**src/rtl/gshare_pht_pkg.sv**
```systemverilog
// gshare_pht_pkg: shared definitions for the gshare direction predictor.
//   - 2-bit counter state encodings (SNT/WNT/WT/ST)
//   - ctr_update(): saturating counter update
//   - pipe_rec_t: F->D->E record carried alongside each fetched instruction
// The idx/ghr fields are sized to the largest supported configuration. Narrower
// configurations use the low bits and leave the upper bits at zero.
package gshare_pht_pkg;

    localparam logic [1:0] SNT = 2'b00;  // strong not-taken
    localparam logic [1:0] WNT = 2'b01;  // weak not-taken
    localparam logic [1:0] WT  = 2'b10;  // weak taken
    localparam logic [1:0] ST  = 2'b11;  // strong taken

    localparam int unsigned IDX_MAX_W = 16;
    localparam int unsigned GHR_MAX_W = 16;

    typedef struct packed {
        logic                 valid;
        logic                 hit;    // F saw a BTB branch hit with taken enabled
        logic                 pred;   // direction fetch actually followed
        logic [IDX_MAX_W-1:0] idx;    // PHT index used at F
        logic [GHR_MAX_W-1:0] ghr;    // GHR before the F-stage speculative shift
        logic [31:0]          pc;
    } pipe_rec_t;

    function automatic logic [1:0] ctr_update(input logic [1:0] ctr, input logic taken);
        logic [1:0] nxt;
        if (taken) begin
            nxt = (ctr == ST) ? ST : ctr + 2'd1;
        end else begin
            nxt = (ctr == SNT) ? SNT : ctr - 2'd1;
        end
        return nxt;
    endfunction

endpackage

```
**src/rtl/gshare_pht_counter_array.sv**
```systemverilog
// pht_counter_array: array of 2-bit saturating counters.
//   clk_i       clock
//   rst_i       asynchronous active-high reset; all counters -> WNT
//   rd_idx_i    asynchronous read index
//   rd_ctr_o    counter value at rd_idx_i (pre-write value on a same-cycle write)
//   wr_en_i     apply a saturating update at wr_idx_i on the next edge
//   wr_idx_i    update index
//   wr_taken_i  update direction (1: increment, 0: decrement)
module pht_counter_array
    import gshare_pht_pkg::*;
#(
    parameter int unsigned NumEntries = 64,
    parameter int unsigned IdxW       = $clog2(NumEntries)
) (
    input  logic            clk_i,
    input  logic            rst_i,
    input  logic [IdxW-1:0] rd_idx_i,
    output logic [1:0]      rd_ctr_o,
    input  logic            wr_en_i,
    input  logic [IdxW-1:0] wr_idx_i,
    input  logic            wr_taken_i
);

    logic [1:0] ctr_q [NumEntries];
    logic [1:0] wr_val_d;

    assign rd_ctr_o = ctr_q[rd_idx_i];

    always_comb begin
        wr_val_d = ctr_update(ctr_q[wr_idx_i], wr_taken_i);
    end

    always_ff @(posedge clk_i or posedge rst_i) begin
        if (rst_i) begin
            for (int i = 0; i < int'(NumEntries); i++) begin
                ctr_q[i] <= WNT;
            end
        end else if (wr_en_i) begin
            ctr_q[wr_idx_i] <= wr_val_d;
        end
    end

endmodule

```
**src/rtl/gshare_pht.sv**
```systemverilog
// gshare_pht: gshare-indexed pattern history table and fetch direction predictor.
//   clk               clock, all state on posedge
//   reset_i           asynchronous active-high reset
//   pc_i              F-stage PC
//   BTBtarget_i       F, BTB target (0 on miss)
//   jumphit_i         F, BTB hit on a jump entry
//   branchhit_i       F, BTB hit on a branch entry
//   branchtaken_en_i  F, BTB hit; prediction may be taken
//   B_e_i             E, instruction in E is a conditional branch
//   taken_e_i         E, resolved branch outcome
//   target_e_i        E, resolved branch target
//   predict_taken_o   F, redirect fetch to pred_pc_o
//   pred_pc_o         F, predicted next PC
//   PHTincrement_o    E, valid taken conditional branch (BTB write condition)
//   mispredict_o      E, direction mispredicted; flush F/D
//   recover_pc_o      E, correct next PC when mispredict_o is high
module gshare_pht
    import gshare_pht_pkg::*;
#(
    parameter int unsigned NUM_PHT_ENTRIES = 64,
    parameter int unsigned GHR_BITS        = 6
) (
    input  logic        clk,
    input  logic        reset_i,
    input  logic [31:0] pc_i,
    input  logic [31:0] BTBtarget_i,
    input  logic        jumphit_i,
    input  logic        branchhit_i,
    input  logic        branchtaken_en_i,
    input  logic        B_e_i,
    input  logic        taken_e_i,
    input  logic [31:0] target_e_i,
    output logic        predict_taken_o,
    output logic [31:0] pred_pc_o,
    output logic        PHTincrement_o,
    output logic        mispredict_o,
    output logic [31:0] recover_pc_o
);

    localparam int unsigned LOG2_PHT = $clog2(NUM_PHT_ENTRIES);

    if ((1 << LOG2_PHT) != NUM_PHT_ENTRIES) begin : g_bad_entries
        $error("NUM_PHT_ENTRIES must be a power of two");
    end
    if (GHR_BITS > LOG2_PHT || GHR_BITS < 2) begin : g_bad_ghr
        $error("GHR_BITS must be in [2, LOG2_PHT]");
    end
    if (LOG2_PHT > IDX_MAX_W || GHR_BITS > GHR_MAX_W) begin : g_bad_rec
        $error("configuration exceeds pipe_rec_t field widths");
    end

    typedef logic [LOG2_PHT-1:0] idx_t;

    logic [GHR_BITS-1:0] ghr_q, ghr_d;
    pipe_rec_t           pipe_d_q, pipe_d_d;
    pipe_rec_t           pipe_e_q, pipe_e_d;
    pipe_rec_t           rec_f;

    idx_t       idx_f;
    idx_t       idx_e;
    logic [1:0] ctr_f;
    logic       pred_raw;
    logic       f_branch_hit;
    logic       mispredict;
    logic       pht_we;

    // ---------------- F stage ----------------
    assign idx_f        = pc_i[LOG2_PHT+1:2] ^ idx_t'(ghr_q);
    assign f_branch_hit = branchhit_i & branchtaken_en_i;
    assign pred_raw     = branchtaken_en_i & (jumphit_i | (branchhit_i & ctr_f[1]));

    // Outputs are forced to their idle values while reset is asserted.
    assign predict_taken_o = pred_raw & ~reset_i;
    assign pred_pc_o       = predict_taken_o ? BTBtarget_i : pc_i + 32'd4;

    always_comb begin
        rec_f                     = '0;
        rec_f.valid               = 1'b1;
        rec_f.hit                 = f_branch_hit;
        rec_f.pred                = pred_raw;
        rec_f.idx[LOG2_PHT-1:0]   = idx_f;
        rec_f.ghr[GHR_BITS-1:0]   = ghr_q;
        rec_f.pc                  = pc_i;
    end

    // ---------------- E stage ----------------
    assign idx_e      = pipe_e_q.idx[LOG2_PHT-1:0];
    // A BTB miss leaves pred at 0, so it resolves as predicted not-taken.
    assign mispredict = B_e_i & pipe_e_q.valid & (taken_e_i != pipe_e_q.pred);
    assign pht_we     = B_e_i & pipe_e_q.valid & ~reset_i;

    assign mispredict_o   = mispredict;
    assign PHTincrement_o = B_e_i & taken_e_i & pipe_e_q.valid;
    assign recover_pc_o   = reset_i   ? 32'd4 :
                            taken_e_i ? target_e_i : pipe_e_q.pc + 32'd4;

    // ---------------- next state ----------------
    always_comb begin
        ghr_d = ghr_q;
        // Recovery rebuilds history from the E snapshot and wins over any F shift.
        if (mispredict) begin
            ghr_d = {pipe_e_q.ghr[GHR_BITS-2:0], taken_e_i};
        end else if (f_branch_hit) begin
            ghr_d = {ghr_q[GHR_BITS-2:0], pred_raw};
        end
    end

    always_comb begin
        pipe_d_d       = rec_f;
        pipe_d_d.valid = ~mispredict;
        pipe_e_d       = pipe_d_q;
        pipe_e_d.valid = pipe_d_q.valid & ~mispredict;
    end

    always_ff @(posedge clk or posedge reset_i) begin
        if (reset_i) begin
            ghr_q    <= '0;
            pipe_d_q <= '0;
            pipe_e_q <= '0;
        end else begin
            ghr_q    <= ghr_d;
            pipe_d_q <= pipe_d_d;
            pipe_e_q <= pipe_e_d;
        end
    end

    pht_counter_array #(
        .NumEntries (NUM_PHT_ENTRIES),
        .IdxW       (LOG2_PHT)
    ) u_pht (
        .clk_i      (clk),
        .rst_i      (reset_i),
        .rd_idx_i   (idx_f),
        .rd_ctr_o   (ctr_f),
        .wr_en_i    (pht_we),
        .wr_idx_i   (idx_e),
        .wr_taken_i (taken_e_i)
    );

    // hit and the upper/unused record bits are carried for debug only.
    logic unused_rec;
    assign unused_rec = ^{pipe_e_q.hit, pipe_e_q.idx, pipe_e_q.ghr};

endmodule

```
**config.mk**
```make
export PLATFORM = ihp-sg13g2
export DESIGN_NAME = gshare_pht
export DESIGN_NICKNAME = d
export VERILOG_FILES = /design/src/rtl/gshare_pht_pkg.sv /design/src/rtl/gshare_pht_counter_array.sv /design/src/rtl/gshare_pht.sv
export SDC_FILE = /design/constraint.sdc
export NUM_CORES = 1
export LEC_CHECK = 0
export CAP_MARGIN = 20
export CORE_MARGIN = 20
export CORE_UTILIZATION = 64
export CTS_BUF_LIST = sg13g2_buf_8
export CTS_CLUSTER_DIAMETER = 30
export DETAILED_ROUTE_END_ITERATION = 12
export DONT_BUFFER_PORTS = 1
export GPL_TIMING_DRIVEN = 0
export PLACE_DENSITY = 0.87
export SKIP_LAST_GASP = 1
export SLEW_MARGIN = 10
export SYNTH_ARGS = -nofsm -noshare
export SYNTH_HDL_FRONTEND = slang
export SYNTH_SLANG_ARGS = --single-unit
```
**constraint.sdc**
```tcl
create_clock -name clk -period 5.7 [get_ports clk]
set_input_delay 0.57 -clock clk [delete_from_list [all_inputs] [get_ports clk]]
set_output_delay 0.57 -clock clk [all_outputs]
set_load 0.03 [all_outputs]
```
==> flow_summary.ini, run 1 <==
[grt]
grt_overflow_total = 0
use_metal2 = 0.321
track_usage = 0.127
grtUsagemetal3 = 0.189
grt_pass1_wl_um = 69900
grt_max_degree = 9
top_usage_layer = Metal2
antenna_found_initial = 0
grt_pass1_vias = 8688
use_metal4 = 0.0130

[layout]
areaGrowthSynthToFinish_pct = 11.8
multi_input_area_um2 = 9130
antenna_cells = 0
final_cells = 1195
final_common_cell = dfrbpq_1
drive_gt1_frac = 0.111
nets = 1259
ff_latch_area_um2 = 11000
layout_common_cells = dfrbpq_1 (224), mux2_1 (187), buf_1 (117)
num-fill-cells = 1207

[clock_network]
htreeDepth = 3
cts_tree = built
cts_buffers = 58
cts_resized = 0
hold_buffers = 0
insertion_delay_ps = 300
post-cts-setup-buffer-count = 0
root_buffer = buf_8
clk_pin_slew_ps = 30
clock_path_buffers = 3
cts_sinks = 224

[synth]
yosysWarnings = 1
synth_comb_area_leader = multiplexers
synth_cell_types = 34
syn_inst = 1009
synth_compound_gate_area_share = 0.0437
ys_ff_latch = 224
syn-num-nets = 1112
syn_area_per_cell_um2 = 21.0
yosys.area_share.simple = 0.118
synth-xor-area-share = 0.0425
ys_seq_area_frac = 0.518
syn_area_um2 = 21200
synthMuxAreaShare = 0.227

[routing]
routed_wl_um = 47900
dr_wl_metal3_um = 20600
wl_per_cell_um = 40.1
drcViolationCount = 0
metal4_length_um = 4320
wl_metal2_um = 22700
viasPerCell = 7.48
drt_pre_antenna_iters = 4
num_vias = 8941
drtIter0Drc = 742
ant_nets = 0

[sta]
fmax_mhz = 262
fin_setup_tns_ps = 0
drv_fanout = 0
setup-violations-final = 0
maxSlewHeadroom = 0.616
fin_crit_ps = 3810
slew_viol_final = 0
tightestPinTransition_ps = 962
fin_crit_sh = 0.669
finalWorstSetupSlack_ps = 1890
hold_viol_final = 0
hold_slack_ps = 188
finClkSkew_ps = 15.7
grt_setup_unrepaired = false

[die]
initial_core_util = 0.657
ioPinCount = 170
die_h_um = 222
die_w_um = 222
die_area_um2 = 49200
num_rows = 47
tapCellCount = 0
core-area_um2 = 32200

[power]
power.density_nw_per_um2 = 256
p_leak_nw = 730
ir_drop_mv = 3.36

[worst_setup_path]
arrival_ps = 3240
critical_path.cell_chain = xor2_1, buf_4, buf_4, buf_1, mux4_1, a22oi_1, nand3_1, nand3b_1, and2_1, a21o_1, buf_2, buf_8, buf_1, mux2_1
crit_slowest_cell = mux4_1
reg2reg_to = u_pht.ctr_q[123]$_DFFE_PP0P_
crit_path_max_fanout = 8
reg2reg_slack_ps = 2300
cp-end-kind = output pin
crit_required_ps = 5130
critical_path_class = primary input to output pin
cp_slowest_stage_delay_ps = 340
startpoint_type = primary input
r2r_start = idx_e[0]$_DFF_PP0_
reg2reg_depth = 17

[placement]
hpwl_um = 35500
dp_cells = 1096
io_buffer_count = 0
pre_cts_ws_ps = 2060
gp_congestion = 0.518

[job]
drv_cap = 0

[outcome]
status = finished clean

[min_path]
holdCritStartpoint = pipe_d_q[20]$_DFF_PP0_
hold-path-cell-count = 0
hold_class = flip-flop to flip-flop
min_to = pipe_e_q[20]$_DFF_PP0_
## per-layer routing
layer	up-vias	share of wire
Metal5	-	0.0040
Metal4	22	0.090
Metal3	573	0.43
Metal2	4286	0.47
Metal1	4060	-
## cells in the mapped netlist
| cell type | n | area, um^2 |
|---|---|---|
| nor3_1 | 14 | 127 |
| mux2_1 | 187 | 3390 |
| nor2b_1 | 14 | 127 |
| and2_1 | 42 | 381 |
| nand2b_1 | 4 | 36.3 |
| and3_1 | 4 | 50.8 |
| nor2_1 | 61 | 443 |
| a21oi_1 | 41 | 372 |
| buf_4 | 20 | 290 |
| nand3_1 | 16 | 145 |
| inv_1 | 43 | 234 |
| xor2_1 | 26 | 377 |
| inv_2 | 1 | 7.26 |
| nand3b_1 | 2 | 25.4 |
| buf_2 | 12 | 109 |
| a21o_1 | 5 | 63.5 |
| a221oi_1 | 6 | 87.1 |
| o21ai_1 | 19 | 172 |
| or2_1 | 3 | 27.2 |
| nand4_1 | 12 | 131 |
| a21oi_2 | 1 | 14.5 |
| xnor2_1 | 36 | 523 |
| buf_8 | 9 | 212 |
| buf_1 | 30 | 218 |
| a22oi_1 | 20 | 217 |
| and4_1 | 9 | 131 |
| nand2_1 | 102 | 740 |
| nor2_2 | 2 | 21.8 |
| or3_1 | 2 | 25.4 |
| nor3_2 | 1 | 16.3 |
| nor4_2 | 3 | 65.3 |
| nor4_1 | 1 | 10.9 |
| dfrbpq_1 | 224 | 11000 |
| mux4_1 | 37 | 1410 |
## per-stage QoR
step,util,cell area (um^2),power (W)
final,0.734,23700,0.00606
after CTS,0.734,23700,0.00601
after global routing,0.734,23700,0.00624
after global placement,0.657,21200,0.00440
after floorplan,-,21200,0.00401
after detailed placement,0.677,21800,0.00455
## sequential cells by signal, indices dropped and copies added (netlist names)
signal       cells
ghr_q            6
pipe_e_q        39
pipe_d_q        45
u_pht.ctr_q    128
idx_e            6
## worst max-delay path: cells and delay by family
| kind | cells | cell delay [ps] |
|---|---|---|
| xor+xnor | 1 | 110 |
| buf+inv | 6 | 1200 |
| mux | 2 | 660 |
| compound gates | 2 | 230 |
| simple gates | 3 | 460 |
## how the worst max path moves through the flow
| stage | start | end | slack [ps] | cells after the start |
|---|---|---|---|---|
| after floorplan | reset_i | recover_pc_o[2] | 350 | 3 |
| after global placement | reset_i | recover_pc_o[2] | -840 | 3 |
| after detailed placement | pc_i[4] | pred_pc_o[19] | 2060 | 14 |
| after CTS | pc_i[4] | pred_pc_o[14] | 1950 | 14 |
| after global routing | ghr_q[2]$_DFFE_PP0P_ | pred_pc_o[11] | 1760 | 14 |
| final | pc_i[4] | pred_pc_o[14] | 1890 | 14 |
## layout make-up
| type | count | share of cell area |
|---|---|---|
| Buffer | 71 | 0.0350 |
| Clock buffer | 70 | 0.0698 |
| Clock inverter | 29 | 0.00882 |
| Inverter | 44 | 0.0102 |
| Multi-Input combinational cell | 670 | 0.386 |
| Sequential cell | 224 | 0.464 |
| Timing Repair Buffer | 87 | 0.0267 |
## where the power goes
part	total, W	internal [W]	switching [W]
combinational	0.00184	0.000860	0.000976
clock	0.00144	0.000923	0.000518
sequential	0.00278	0.00261	0.000164
total	0.00606	0.00440	0.00166
## cells by family after synthesis
| group | count (synthesis) |
|---|---|
| compound gates | 92 |
| simple gates | 292 |
| mux | 224 |
| flops | 224 |
| buf+inv | 115 |
| xor+xnor | 62 |
No activity file was read; power rests on OpenSTA's default activity.
==> run 2: changes to the inputs <==
Settings changed: CORE_UTILIZATION 64 to 58, PLACE_DENSITY 0.87 to 0.83.
Clock period 5.7 ns to 3.2 ns, I/O delays scaled along.
==> flow_summary.ini, run 2 (synthesized netlist as in run 1, its figures left out) <==
[outcome]
status = finished clean

[worst_setup_path]
critical_path_class = flip-flop to flip-flop
crit_required_ps = 3380
reg2reg_to = u_pht.ctr_q[37]$_DFFE_PP0P_
crit_slowest_cell = a221oi_1
cp-end-kind = flip-flop
reg2reg_slack_ps = 170
cp_slowest_stage_delay_ps = 290
r2r_start = idx_e[0]$_DFF_PP0_
crit_family = buffers and inverters
reg2reg_depth = 17
crit_path_max_fanout = 8
critical_path.cell_chain = buf_8, buf_2, buf_8, buf_2, buf_2, buf_1, a21oi_1, a22oi_1, o21ai_1, a221oi_1, nand3_1, a21o_1, buf_4, buf_1, buf_4, buf_1, mux2_1
arrival_ps = 3200
critPathBufInv = 10
startpoint_type = flip-flop

[power]
p_leak_nw = 899
power.density_nw_per_um2 = 459
power_w = 0.0109
ir_drop_mv = 8.12

[layout]
drive_gt1_frac = 0.135
areaGrowthSynthToFinish_pct = 12.7
final_common_cell = dfrbpq_1
design_area_um2 = 23900
fin_util = 0.676
layout_common_cells = dfrbpq_1 (224), mux2_1 (181), buf_1 (107)
reg_top3 = u_pht.ctr_q (128), pipe_d_q (45), pipe_e_q (39)
antenna_cells = 0
num-fill-cells = 1513
nets = 1259
largest_reg_flops = 128
regMostFlops = u_pht.ctr_q

[routing]
drcViolationCount = 0
ant_nets = 0
viasPerCell = 7.19
wl_per_cell_um = 39.0
drt_pre_antenna_iters = 4
routed_wl_um = 46800
drtIter0Drc = 589
num_vias = 8630

[grt]
top_usage_layer = Metal2
use_metal2 = 0.275
track_usage = 0.113
antenna_found_initial = 0
use_metal4 = 0.00893
grt_overflow_total = 0
grt_max_degree = 9
grt_pass1_wl_um = 68600
grt_pass1_vias = 8616
grtUsagemetal3 = 0.178

[sta]
maxSlewHeadroom = 0.592
fin_crit_sh = 0.946
hold_slack_ps = 47.9
setup-violations-final = 0
hold_viol_final = 0
drv_fanout = 0
fin_crit_ps = 3030
grt_setup_unrepaired = false
fmax_mhz = 330
slew_viol_final = 0
tightestPinTransition_ps = 1020
finClkSkew_ps = 17.2

[die]
tapCellCount = 0
initial_core_util = 0.600
ioPinCount = 170
die_h_um = 231
core-area_um2 = 35300
die_area_um2 = 53400
num_rows = 49
die_w_um = 231

[clock_network]
htreeDepth = 3
cts_buffers = 60
clock_path_buffers = 3
insertion_delay_ps = 300
cts_sinks = 224
cts_tree = built
root_buffer = buf_8
post-cts-setup-buffer-count = 0
clk_pin_slew_ps = 30

[min_path]
min_to = pipe_d_q[4]$_DFF_PP0_
hold_class = primary input to flip-flop
hold-path-cell-count = 0
holdCritStartpoint = pc_i[4]

[placement]
io_buffer_count = 0
hpwl_um = 35500
dpl_cell_area_um2 = 21800
gp_congestion = 0.648

[job]
drv_cap = 0
## run 2: cell types whose count changed in the layout (fill, tap and decap cells not counted)
cell,previous run,this run
buf_1,117,107
buf_2,12,17
buf_4,20,23
buf_8,79,84
inv_1,58,51
inv_2,10,13
inv_4,4,12
inv_8,1,0
mux2_1,187,181
mux2_2,0,6
## run 2: timing repair
item	in CTS	in global routing
setup endpoints to repair	105	112
hold buffers	0	0
hold endpoints to repair	0	0
pin swaps	0	1
gates resized for setup	4	13
cloned	0	0
## run 2: how the worst max path moves through the flow
stage                                    start                            to  slack, ps  cells past startpoint
final                       idx_e[0]$_DFF_PP0_   u_pht.ctr_q[37]$_DFFE_PP0P_        170                     17
after global routing        idx_e[0]$_DFF_PP0_  u_pht.ctr_q[121]$_DFFE_PP0P_          7                     17
after CTS                 ghr_q[2]$_DFFE_PP0P_                 pred_pc_o[18]          5                     14
after detailed placement    idx_e[0]$_DFF_PP0_   u_pht.ctr_q[37]$_DFFE_PP0P_        -90                     17
after global placement                 reset_i               recover_pc_o[2]       -490                      3
after floorplan                        reset_i               recover_pc_o[2]        220                      3
## run 2: power breakdown
group | internal [W] | switching, W
Sequential | 0.00466 | 0.000285
Combinational | 0.00154 | 0.00171
Clock | 0.00177 | 0.000978
## run 2: cell type report
type / instances / area (um^2) / area share
timing repair buffer: 85 / 642 / 0.0269
sequential: 224 / 11000 / 0.460
multi-input combinational: 670 / 9140 / 0.383
clock buffer: 75 / 1770 / 0.0741
inverter: 44 / 243 / 0.0102
clock inverter: 32 / 259 / 0.0109
buffer: 71 / 835 / 0.0350
## run 2: per-stage QoR
stage	setup WS (ps)	instances	setup TNS, ps
6_report	172	1201	0
5_1_grt	6.91	1201	0
4_1_cts	4.91	1201	0
3_5_place_dp	-85.8	1094	-1400
3_3_place_gp	-491	1009	-13930
2_1_floorplan	217	1009	0
## run 2: per-layer routing
layer / part of all wire / wire, um / vias up
Metal2: 0.48 / 22700 / 4144
Metal1: - / - / 4070
Metal5: 0.0030 / 141 / -
Metal4: 0.067 / 3140 / 20
Metal3: 0.45 / 20800 / 396
